===== src/rtl/seq_pkg.sv =====
// ---------------------------------------------------------------------------
// seq_pkg
// Shared definitions for the serial-sequence family (pattern transmitter and
// the sequence detectors that consume its stream).
//   state_t      : FSM state encoding common to the family
//   DEF_PAT_W    : default pattern length in bits
//   DEF_PATTERN  : default pattern value, sent MSB first
//   min1_clog2() : counter width helper that never returns zero
// ---------------------------------------------------------------------------
package seq_pkg;

  typedef enum logic [1:0] {
    ST_IDLE = 2'b00,
    ST_SEND = 2'b01,
    ST_GAP  = 2'b10,
    ST_DONE = 2'b11
  } state_t;

  localparam int DEF_PAT_W = 3;
  localparam logic [DEF_PAT_W-1:0] DEF_PATTERN = 3'b101;

  // A counter that only ever holds 0 still needs one bit of storage.
  function automatic int min1_clog2(input int value);
    return (value <= 1) ? 1 : $clog2(value);
  endfunction

endpackage


===== src/rtl/seq_pattern_tx_if.sv =====
// ---------------------------------------------------------------------------
// seq_pattern_tx_if
// Request/stream bundle of the serial pattern transmitter.
//   start    : request, sampled only while the transmitter is idle
//   repeat_n : number of frames to send, CNT_W bits
//   abort    : synchronous cancel
//   out      : serial data bit
//   valid    : out carries a pattern bit this cycle
//   busy     : transmitter is sending or waiting between frames
//   done     : one-cycle pulse after the last bit of the last frame
// Modports: master drives the request side, slave is the transmitter.
// ---------------------------------------------------------------------------
interface seq_pattern_tx_if #(
  parameter int CNT_W = 4
);

  logic             start;
  logic [CNT_W-1:0] repeat_n;
  logic             abort;
  logic             out;
  logic             valid;
  logic             busy;
  logic             done;

  modport master (
    output start, repeat_n, abort,
    input  out, valid, busy, done
  );

  modport slave (
    input  start, repeat_n, abort,
    output out, valid, busy, done
  );

endinterface


===== src/rtl/seq_pat_shifter.sv =====
// ---------------------------------------------------------------------------
// seq_pat_shifter
// Loadable PAT_W-bit shift register presenting its MSB as the serial bit.
//   clk   : clock, posedge
//   rst   : asynchronous active-high reset, clears the register
//   load  : load PATTERN
//   shift : shift left by one, zero filled
//   clear : clear to zero (priority clear > load > shift)
//   msb   : current MSB, a flop output
// ---------------------------------------------------------------------------
module seq_pat_shifter #(
  parameter int               PAT_W   = 3,
  parameter logic [PAT_W-1:0] PATTERN = 3'b101
) (
  input  logic clk,
  input  logic rst,
  input  logic load,
  input  logic shift,
  input  logic clear,
  output logic msb
);

  logic [PAT_W-1:0] sh;
  logic [PAT_W-1:0] sh_shifted;

  // A one-bit pattern has nothing to shift in behind the MSB.
  generate
    if (PAT_W == 1) begin : g_single
      assign sh_shifted = '0;
    end else begin : g_multi
      assign sh_shifted = {sh[PAT_W-2:0], 1'b0};
    end
  endgenerate

  always_ff @(posedge clk or posedge rst) begin
    if (rst) begin
      sh <= '0;
    end else if (clear) begin
      sh <= '0;
    end else if (load) begin
      sh <= PATTERN;
    end else if (shift) begin
      sh <= sh_shifted;
    end
  end

  assign msb = sh[PAT_W-1];

endmodule


===== src/rtl/seq_pattern_tx.sv =====
// ---------------------------------------------------------------------------
// seq_pattern_tx
// Serial pattern transmitter. On an accepted start it sends PATTERN MSB
// first, one bit per clock, repeat_n times, with GAP idle cycles between
// frames, then pulses done for one cycle.
//   clk : clock, posedge
//   rst : asynchronous active-high reset
//   bus : seq_pattern_tx_if.slave
//         start/repeat_n/abort in; out/valid/busy/done out (all registered)
// Parameters: PAT_W, PATTERN, CNT_W (must match the interface), GAP.
// ---------------------------------------------------------------------------
module seq_pattern_tx
  import seq_pkg::*;
#(
  parameter int               PAT_W   = DEF_PAT_W,
  parameter logic [PAT_W-1:0] PATTERN = DEF_PATTERN,
  parameter int               CNT_W   = 4,
  parameter int               GAP     = 1
) (
  input  logic                 clk,
  input  logic                 rst,
  seq_pattern_tx_if.slave      bus
);

  localparam int BIT_W = min1_clog2(PAT_W);
  localparam int GAP_W = min1_clog2(GAP + 1);

  localparam logic [BIT_W-1:0] BIT_LAST = BIT_W'(PAT_W - 1);
  localparam logic [GAP_W-1:0] GAP_LOAD = GAP_W'(GAP);

  state_t           state;
  state_t           state_n;
  logic [BIT_W-1:0] bit_idx;
  logic [BIT_W-1:0] bit_idx_n;
  logic [CNT_W-1:0] frames_left;
  logic [CNT_W-1:0] frames_n;
  logic [GAP_W-1:0] gap_cnt;
  logic [GAP_W-1:0] gap_n;

  logic sh_load;
  logic sh_shift;
  logic sh_clear;
  logic sh_msb;

  logic valid_q;
  logic busy_q;
  logic done_q;

  // The shifter holds the frame in flight; its MSB flop is the serial output.
  // It is cleared whenever the FSM leaves SEND, which keeps out low while
  // valid is low.
  seq_pat_shifter #(
    .PAT_W   (PAT_W),
    .PATTERN (PATTERN)
  ) u_shifter (
    .clk   (clk),
    .rst   (rst),
    .load  (sh_load),
    .shift (sh_shift),
    .clear (sh_clear),
    .msb   (sh_msb)
  );

  always_ff @(posedge clk or posedge rst) begin
    if (rst) begin
      state       <= ST_IDLE;
      bit_idx     <= '0;
      frames_left <= '0;
      gap_cnt     <= '0;
    end else begin
      state       <= state_n;
      bit_idx     <= bit_idx_n;
      frames_left <= frames_n;
      gap_cnt     <= gap_n;
    end
  end

  always_comb begin
    state_n   = state;
    bit_idx_n = bit_idx;
    frames_n  = frames_left;
    gap_n     = gap_cnt;
    sh_load   = 1'b0;
    sh_shift  = 1'b0;
    sh_clear  = 1'b0;

    if (bus.abort) begin
      // abort also swallows a start presented in the same idle cycle
      state_n   = ST_IDLE;
      bit_idx_n = '0;
      frames_n  = '0;
      gap_n     = '0;
      sh_clear  = 1'b1;
    end else begin
      case (state)
        ST_IDLE: begin
          if (bus.start && (bus.repeat_n != '0)) begin
            state_n   = ST_SEND;
            frames_n  = bus.repeat_n;
            bit_idx_n = BIT_LAST;
            sh_load   = 1'b1;
          end
        end

        ST_SEND: begin
          if (bit_idx == '0) begin
            if (frames_left == CNT_W'(1)) begin
              state_n  = ST_DONE;
              frames_n = '0;
              sh_clear = 1'b1;
            end else begin
              frames_n = frames_left - 1'b1;
              if (GAP > 0) begin
                state_n  = ST_GAP;
                gap_n    = GAP_LOAD;
                sh_clear = 1'b1;
              end else begin
                bit_idx_n = BIT_LAST;
                sh_load   = 1'b1;
              end
            end
          end else begin
            bit_idx_n = bit_idx - 1'b1;
            sh_shift  = 1'b1;
          end
        end

        ST_GAP: begin
          if (gap_cnt <= GAP_W'(1)) begin
            state_n   = ST_SEND;
            gap_n     = '0;
            bit_idx_n = BIT_LAST;
            sh_load   = 1'b1;
          end else begin
            gap_n = gap_cnt - 1'b1;
          end
        end

        ST_DONE: begin
          state_n = ST_IDLE;
        end

        default: begin
          state_n  = ST_IDLE;
          sh_clear = 1'b1;
        end
      endcase
    end
  end

  // Status flags are registered from the next state so they line up with
  // the shifter MSB that becomes visible after the same edge.
  always_ff @(posedge clk or posedge rst) begin
    if (rst) begin
      valid_q <= 1'b0;
      busy_q  <= 1'b0;
      done_q  <= 1'b0;
    end else begin
      valid_q <= (state_n == ST_SEND);
      busy_q  <= (state_n == ST_SEND) || (state_n == ST_GAP);
      done_q  <= (state_n == ST_DONE);
    end
  end

  assign bus.out   = sh_msb;
  assign bus.valid = valid_q;
  assign bus.busy  = busy_q;
  assign bus.done  = done_q;

endmodule


===== src/flat_wrapper.sv =====
// flat-port wrapper written by rule: the top's interface ports become plain ports
module seq_pattern_tx_flat import seq_pkg::*;
#(
  parameter int               PAT_W   = DEF_PAT_W,
  parameter logic [PAT_W-1:0] PATTERN = DEF_PATTERN,
  parameter int               CNT_W   = 4,
  parameter int               GAP     = 1
)
  (clk, rst, bus_start, bus_repeat_n, bus_abort, bus_out, bus_valid, bus_busy, bus_done);
  seq_pattern_tx_if #(.CNT_W(CNT_W)) bus_i ();
  input  logic clk;
  input  logic rst;
  input wire logic [$bits(bus_i.start)-1:0] bus_start;
  input wire logic [$bits(bus_i.repeat_n)-1:0] bus_repeat_n;
  input wire logic [$bits(bus_i.abort)-1:0] bus_abort;
  output wire logic [$bits(bus_i.out)-1:0] bus_out;
  output wire logic [$bits(bus_i.valid)-1:0] bus_valid;
  output wire logic [$bits(bus_i.busy)-1:0] bus_busy;
  output wire logic [$bits(bus_i.done)-1:0] bus_done;
  assign bus_i.start = bus_start;
  assign bus_i.repeat_n = bus_repeat_n;
  assign bus_i.abort = bus_abort;
  assign bus_out = bus_i.out;
  assign bus_valid = bus_i.valid;
  assign bus_busy = bus_i.busy;
  assign bus_done = bus_i.done;
  seq_pattern_tx #(.PAT_W(PAT_W), .PATTERN(PATTERN), .CNT_W(CNT_W), .GAP(GAP)) u_core (.clk(clk), .rst(rst), .bus(bus_i));
endmodule

===== config.mk =====
export PLATFORM = ihp-sg13g2
export DESIGN_NAME = seq_pattern_tx_flat
export DESIGN_NICKNAME = d
export VERILOG_FILES = /design/src/rtl/seq_pkg.sv /design/src/rtl/seq_pattern_tx_if.sv /design/src/rtl/seq_pat_shifter.sv /design/src/rtl/seq_pattern_tx.sv /design/src/flat_wrapper.sv
export SDC_FILE = /design/constraint.sdc
export NUM_CORES = 1
export LEC_CHECK = 0
export BUFFER_PORTS_ARGS = -buffer_cell sg13g2_buf_2
export CELL_PAD_IN_SITES_DETAIL_PLACEMENT = 0
export CELL_PAD_IN_SITES_GLOBAL_PLACEMENT = 1
export CORE_AREA = 18 18 81 84
export DETAILED_ROUTE_END_ITERATION = 10
export DIE_AREA = 0 0 99 102
export GPL_TIMING_DRIVEN = 0
export HOLD_SLACK_MARGIN = 0.02
export PLACE_DENSITY_LB_ADDON = 0.05
export SLEW_MARGIN = 40
export SYNTH_ARGS = -nofsm -noshare
export SYNTH_HDL_FRONTEND = slang
export SYNTH_SLANG_ARGS = --single-unit

===== constraint.sdc =====
create_clock -name clk -period 1.48 [get_ports clk]
set_input_delay 0.444 -clock clk [delete_from_list [all_inputs] [get_ports clk]]
set_output_delay 0.444 -clock clk [all_outputs]
set_load 0.005 [all_outputs]

==> impl_metrics.py, run 1 <==
metrics = {
    "drt": {
        "drc": 0,
        "viasPerCell": 6.22,
        "vias": 641,
        "wl_metal3_um": 1100,
        "drt_iter0_markers": 46,
        "wl_metal4_um": 23,
        "metal2_length_um": 1450,
        "first_pass_iters": 4,
        "wl_per_cell_um": 25.0,
        "wl_um": 2570,
        "ant_nets": 0,
    },
    "pwr": {
        "power_frac_comb_pct": 16.7,
        "switching_share_pct": 20.5,
        "p_total_mw": 0.828,
        "p_per_area_mw_per_mm2": 541,
        "irDropWorstVdd_mv": 3.51,
        "p_int_mw": 0.659,
        "pwr-share-seq_pct": 69.4,
        "clockPowerShare_pct": 13.9,
        "leakage_nw": 160,
        "switching_power_mw": 0.170,
    },
    "sta": {
        "finalWorstSetupSlack_ps": 365,
        "worst-slew-pin-transition_ps": 246,
        "fin_skew_ps": 4.69,
        "drv_slew": 0,
        "fin_crit_ps": 1120,
        "max-slew-margin-rel_pct": 90.2,
        "fin_crit_sh_pct": 75.3,
        "drv_fanout": 0,
        "report.final.hold_viol_count": 0,
        "setup_viol": 0,
        "rsz0062_at_grt": "false",
        "fmax_mhz": 897,
        "holdWs_ps": 313,
        "setup-tns-final_ps": 0,
    },
    "final_layout": {
        "most-common-layout-cells": "14 x buf_2, 14 x dfrbpq_1, 9 x inv_1",
        "area_growth_pct": 11.9,
        "drive_above_1_share_pct": 18.4,
        "finalInstanceArea_mm2": 0.00153,
        "finalNetCount": 113,
        "post-route-util_pct": 38.2,
        "antennaDiodeCount": 0,
        "final_cells": 103,
    },
    "cts": {
        "htreeDepth": 1,
        "hold_buffers": 0,
        "cts_num_sinks": 14,
        "cts_tree": "done",
        "cts.path.max_buffers": 2,
        "numCtsBuffers": 3,
        "clk_pin_slew_ps": 70,
        "cts-resized-gates": 0,
        "root_buffer": "buf_2",
        "clkLatencyLatePin_ps": 180,
        "post-cts-setup-buffers": 0,
    },
    "logic_synthesis": {
        "syn_area_mm2": 0.00137,
        "synth_cell_types": 22,
        "mappedNetlistNets": 92,
        "synth_cells": 84,
        "yosysSeqAreaShare_pct": 50.1,
        "ys_seq_elements": 14,
        "syn_area_per_cell_um2": 16.3,
        "yosys_warnings": 1,
    },
    "worst_setup_path": {
        "cp.required_ps": 1540,
        "cp-end-kind": "register",
        "crit_fanout": 5,
        "critPathMaxStageDelay_ps": 240,
        "crit_slowest_cell": "or4_1",
        "cp.arrival_ps": 1170,
        "crit_chain": "buf_2 > or4_1 > a22oi_1 > nor2b_1 > nor3_1",
        "path_class": "input port to register",
        "cp-start-kind": "input port",
    },
    "global_routing": {
        "antenna_found_initial": 0,
        "grt_pass1_wl_um": 4150,
        "overflow": 0,
        "grt_usage_pct": 3.78,
        "grt_pass1_vias": 671,
        "grt_max_degree": 9,
    },
    "flow_run": {
        "maxCapViolations": 0,
    },
    "die": {
        "fp.dieW_um": 99,
        "n_tap_cell": 0,
        "core_area_mm2": 0.00401,
        "die_h_um": 102,
        "rows": 17,
        "num_io_pins": 12,
        "start_util_pct": 34.1,
        "dieArea_mm2": 0.0101,
    },
    "placed_design": {
        "gp_congestion": 0.502,
        "dp_hpwl_um": 1990,
        "placed_cells": 100,
        "portBuffers": 11,
        "placed_area_mm2": 0.00150,
        "place_ws_ps": 186,
    },
    "run_status": {
        "status": "completed",
    },
    "worst_hold_path": {
        "min_path_type": "register to register",
    },
}
[worst max-delay path, delay by kind of cell]
kind,cells,cell delay (ps)
buffers and inverters,1,70
AND/OR/NAND/NOR,3,440
AO/OA/AOI/OAI,1,230
[power by group through the flow]
stage	Sequential (mW)	Clock (mW)	Combinational, mW
after detailed placement	0.585	0	0.139
after global routing	0.577	0.131	0.155
after global placement	0.586	0	0.136
after floorplan	0.580	0	0.0947
after CTS	0.574	0.122	0.140
final	0.575	0.115	0.139
[kinds of logic (layout without fill, tap and decap cells)]
group / after synthesis / count (layout) / share of synthesized area [%]
buffers and inverters: 12 / 31 / 6.23
DFF: 14 / 14 / 50.1
AOI/OAI and AO/OA: 19 / 19 / 14.9
and+or+nand+nor: 39 / 39 / 28.8
[per-layer routing]
metal	track usage, %	share of wire (%)
Metal3	5.69	43
Metal4	0	0.89
Metal5	0	0
Metal2	9.83	56
[worst paths after layout]
path	start	end	slack, ps	cells after the start
max	bus_repeat_n[2]	u_core.u_shifter.sh[0]$_DFFE_PP0P_	360	5
min	u_core.u_shifter.sh[0]$_DFFE_PP0P_	u_core.u_shifter.sh[0]$_DFFE_PP0P_	310	2
max reg2reg	u_core.bit_idx[0]$_DFFE_PP0P_	u_core.frames_left[0]$_DFFE_PP0P_	390	6
min reg2reg	u_core.u_shifter.sh[0]$_DFFE_PP0P_	u_core.u_shifter.sh[0]$_DFFE_PP0P_	310	2
max in group asynchronous	rst	u_core.bit_idx[1]$_DFFE_PP0P_	710	3
min in group asynchronous	rst	u_core.bus.valid$_DFF_PP0_	660	3
[cells in the mapped netlist]
cell      instances  area, um2
inv_1             9       49.0
nor4_1            7       76.2
buf_4             2       29.0
or2_1             3       27.2
nand2_1           2       14.5
or4_1             1       14.5
o21ai_1           5       45.4
and2_1            1       9.07
a21oi_1           6       54.4
nor2_1            3       21.8
a221oi_1          2       29.0
nor4_2            1       21.8
a21o_1            5       63.5
dfrbpq_1         14        686
buf_1             1       7.26
a22oi_1           1       10.8
or3_1             1       12.7
nor3_1            7       63.5
nand2b_1          2       18.1
nand3_1           2       18.1
nor2b_1           7       63.5
nor3_2            2       32.7
[final cells by class]
type	count	area [um2]
fill	260	2480
multi-input combinational	58	597
clock buffer	3	27.2
buffer	3	36.3
sequential	14	686
timing repair buffer	16	136
inverter	9	49.0
[state kept, by name, summed over array words and instances, names as in the netlist]
signal / cells
u_core.bit_idx: 2
u_core.state: 2
u_core.u_shifter.sh: 3
u_core.bus.valid: 1
u_core.bus.done: 1
u_core.bus.busy: 1
u_core.frames_left: 4
No activity file was read; power rests on OpenSTA's default activity.
==> run 2, diff against run 1 <==
Clock period 1.48 ns to 1 ns, I/O delays scaled along.
==> run 2 against run 1 <==
Sequential power grew 48%; clock power is 51% higher; hold slack worse by 22 ps; sequential cell count did not move; final area grew 3.4%; worst setup slack worse by 310 ps; non-clock buffer count increased by 3; core utilization increased by 1.3 points; combinational power increased by 60%; sequential share of layout area shrank 1.0 points; critical path type unchanged; highest routed layer unchanged.
==> impl_metrics.py, run 2 (synthesis gave the netlist of run 1 again) <==
metrics = {
    "cts": {
        "clkLatencyLatePin_ps": 180,
        "hold_buffers": 0,
        "cts_num_sinks": 14,
        "cts_tree": "done",
        "cts.path.max_buffers": 2,
        "htreeDepth": 1,
        "root_buffer": "buf_2",
        "numCtsBuffers": 3,
        "clk_pin_slew_ps": 80,
    },
    "drt": {
        "vias": 671,
        "drc": 0,
        "wl_per_cell_um": 24.9,
        "viasPerCell": 6.33,
        "first_pass_iters": 4,
        "ant_nets": 0,
        "wl_um": 2640,
        "drt_iter0_markers": 33,
    },
    "worst_setup_path": {
        "crit_fanout": 5,
        "path_class": "input port to register",
        "critPathBufInv": 1,
        "cp-start-kind": "input port",
        "crit_slowest_cell": "or4_1",
        "cp.required_ps": 1060,
        "r2r_slack_ps": 60,
        "cp.arrival_ps": 1010,
        "cp-end-kind": "register",
        "critPathMaxStageDelay_ps": 230,
        "cpLargestDelayFamily": "simple AND/OR/NAND/NOR gates",
        "crit_chain": "buf_2 > or4_1 > a22oi_1 > nor2b_1 > nor3_1",
    },
    "global_routing": {
        "grt_pass1_wl_um": 4220,
        "grt_max_degree": 9,
        "grt_usage_pct": 3.84,
        "antenna_found_initial": 0,
        "grt_pass1_vias": 679,
        "overflow": 0,
    },
    "pwr": {
        "irDropWorstVdd_mv": 5.27,
        "leakage_nw": 158,
        "pwr-share-seq_pct": 68.2,
        "power_frac_comb_pct": 17.9,
        "switching_share_pct": 20.6,
        "clockPowerShare_pct": 13.9,
        "p_per_area_mw_per_mm2": 790,
        "switching_power_mw": 0.258,
        "p_int_mw": 0.993,
    },
    "sta": {
        "max-slew-margin-rel_pct": 90.2,
        "drv_fanout": 0,
        "fin_crit_ps": 949,
        "report.final.hold_viol_count": 0,
        "fmax_mhz": 1050,
        "setup_viol": 0,
        "setup-tns-final_ps": 0,
        "rsz0062_at_grt": "true",
        "drv_slew": 0,
        "fin_skew_ps": 4.99,
        "holdWs_ps": 291,
        "fin_crit_sh_pct": 94.9,
        "worst-slew-pin-transition_ps": 245,
    },
    "placed_design": {
        "dp_hpwl_um": 1990,
        "gp_congestion": 0.502,
        "portBuffers": 11,
        "placed_area_mm2": 0.00150,
        "placed_cells": 100,
    },
    "final_layout": {
        "finalNetCount": 116,
        "largest_reg_flops": 4,
        "final_cells": 106,
        "largest_register": "u_core.frames_left",
        "finalInstanceArea_mm2": 0.00158,
        "drive_above_1_share_pct": 24.5,
        "post-route-util_pct": 39.5,
        "antennaDiodeCount": 0,
        "largestRegisters": "u_core.frames_left x4, u_core.u_shifter.sh x3",
        "multi_input_area_um2": 602,
        "most-common-layout-cells": "15 x buf_2, 10 x dfrbpq_1, 9 x inv_1",
        "fill_cells": 257,
        "register_area_um2": 693,
        "final_common_cell": "buf_2",
        "area_growth_pct": 15.8,
    },
    "die": {
        "rows": 17,
        "die_h_um": 102,
        "start_util_pct": 34.1,
        "fp.dieW_um": 99,
        "core_area_mm2": 0.00401,
        "n_tap_cell": 0,
        "num_io_pins": 12,
        "dieArea_mm2": 0.0101,
    },
    "flow_run": {
        "maxCapViolations": 0,
    },
    "worst_hold_path": {
        "min_path_type": "input port to register",
    },
    "run_status": {
        "status": "completed",
    },
}
[run 2: cell types whose count changed in the layout (fill, tap and decap cells not counted)]
cell | before | now
dfrbpq_1 | 14 | 10
dfrbpq_2 | 0 | 4
buf_1 | 6 | 7
buf_2 | 14 | 15
buf_8 | 0 | 1
nand2b_1 | 2 | 1
nand2b_2 | 0 | 1
[run 2: path summary, 6_finish.rpt]
check                                                   startpoint                                 end  cells past startpoint
worst min register to register  u_core.u_shifter.sh[0]$_DFFE_PP0P_  u_core.u_shifter.sh[0]$_DFFE_PP0P_                      2
worst min-delay path                                     bus_abort           u_core.state[1]$_DFF_PP0_                      2
worst max register to register           u_core.state[1]$_DFF_PP0_   u_core.frames_left[2]$_DFFE_PP0P_                      6
max in group asynchronous                                      rst       u_core.bit_idx[1]$_DFFE_PP0P_                      3
min in group asynchronous                                      rst          u_core.bus.valid$_DFF_PP0_                      3
worst max-delay path                               bus_repeat_n[2]  u_core.u_shifter.sh[0]$_DFFE_PP0P_                      5
[run 2: cell type report]
type,count,share of cell area [%]
Sequential cell,14,43.8
Multi-Input combinational cell,58,38.0
Timing Repair Buffer,19,11.1
Inverter,9,3.09
Buffer,3,2.29
Clock buffer,3,1.72
[run 2: stage by stage]
stage	total power, mW	setup WS [ps]
floorplan	0.999	55.0
global placement	1.07	-144
detailed placement	1.07	-150
CTS	1.24	11.0
global route	1.30	-4.40
finish	1.25	50.5
[run 2: timing repair]
item | 4_1_cts | 5_1_grt
endpoints found under the setup margin | 5 | 5
pin swaps | 0 | 3
resized for setup | 4 | 5
gates cloned | 0 | 0
hold endpoints to repair | 0 | 0
setup buffers | 1 | 2
[run 2: power by group through the flow]
stage | clock network (mW) | registers, mW | logic (mW)
2_1_floorplan | 0 | 0.859 | 0.140
3_3_place_gp | 0 | 0.868 | 0.202
3_5_place_dp | 0 | 0.866 | 0.206
4_1_cts | 0.180 | 0.849 | 0.215
5_1_grt | 0.195 | 0.857 | 0.249
6_report | 0.174 | 0.853 | 0.223
[run 2: per-layer routing]
| metal | up-vias | GRT usage, % | wire length [um] |
|---|---|---|---|
| Metal1 | 355 | - | - |
| Metal2 | 303 | 10.1 | 1470 |
| Metal3 | 13 | 5.72 | 1130 |
| Metal4 | 0 | 0 | 41 |
| Metal5 | - | 0 | 0 |
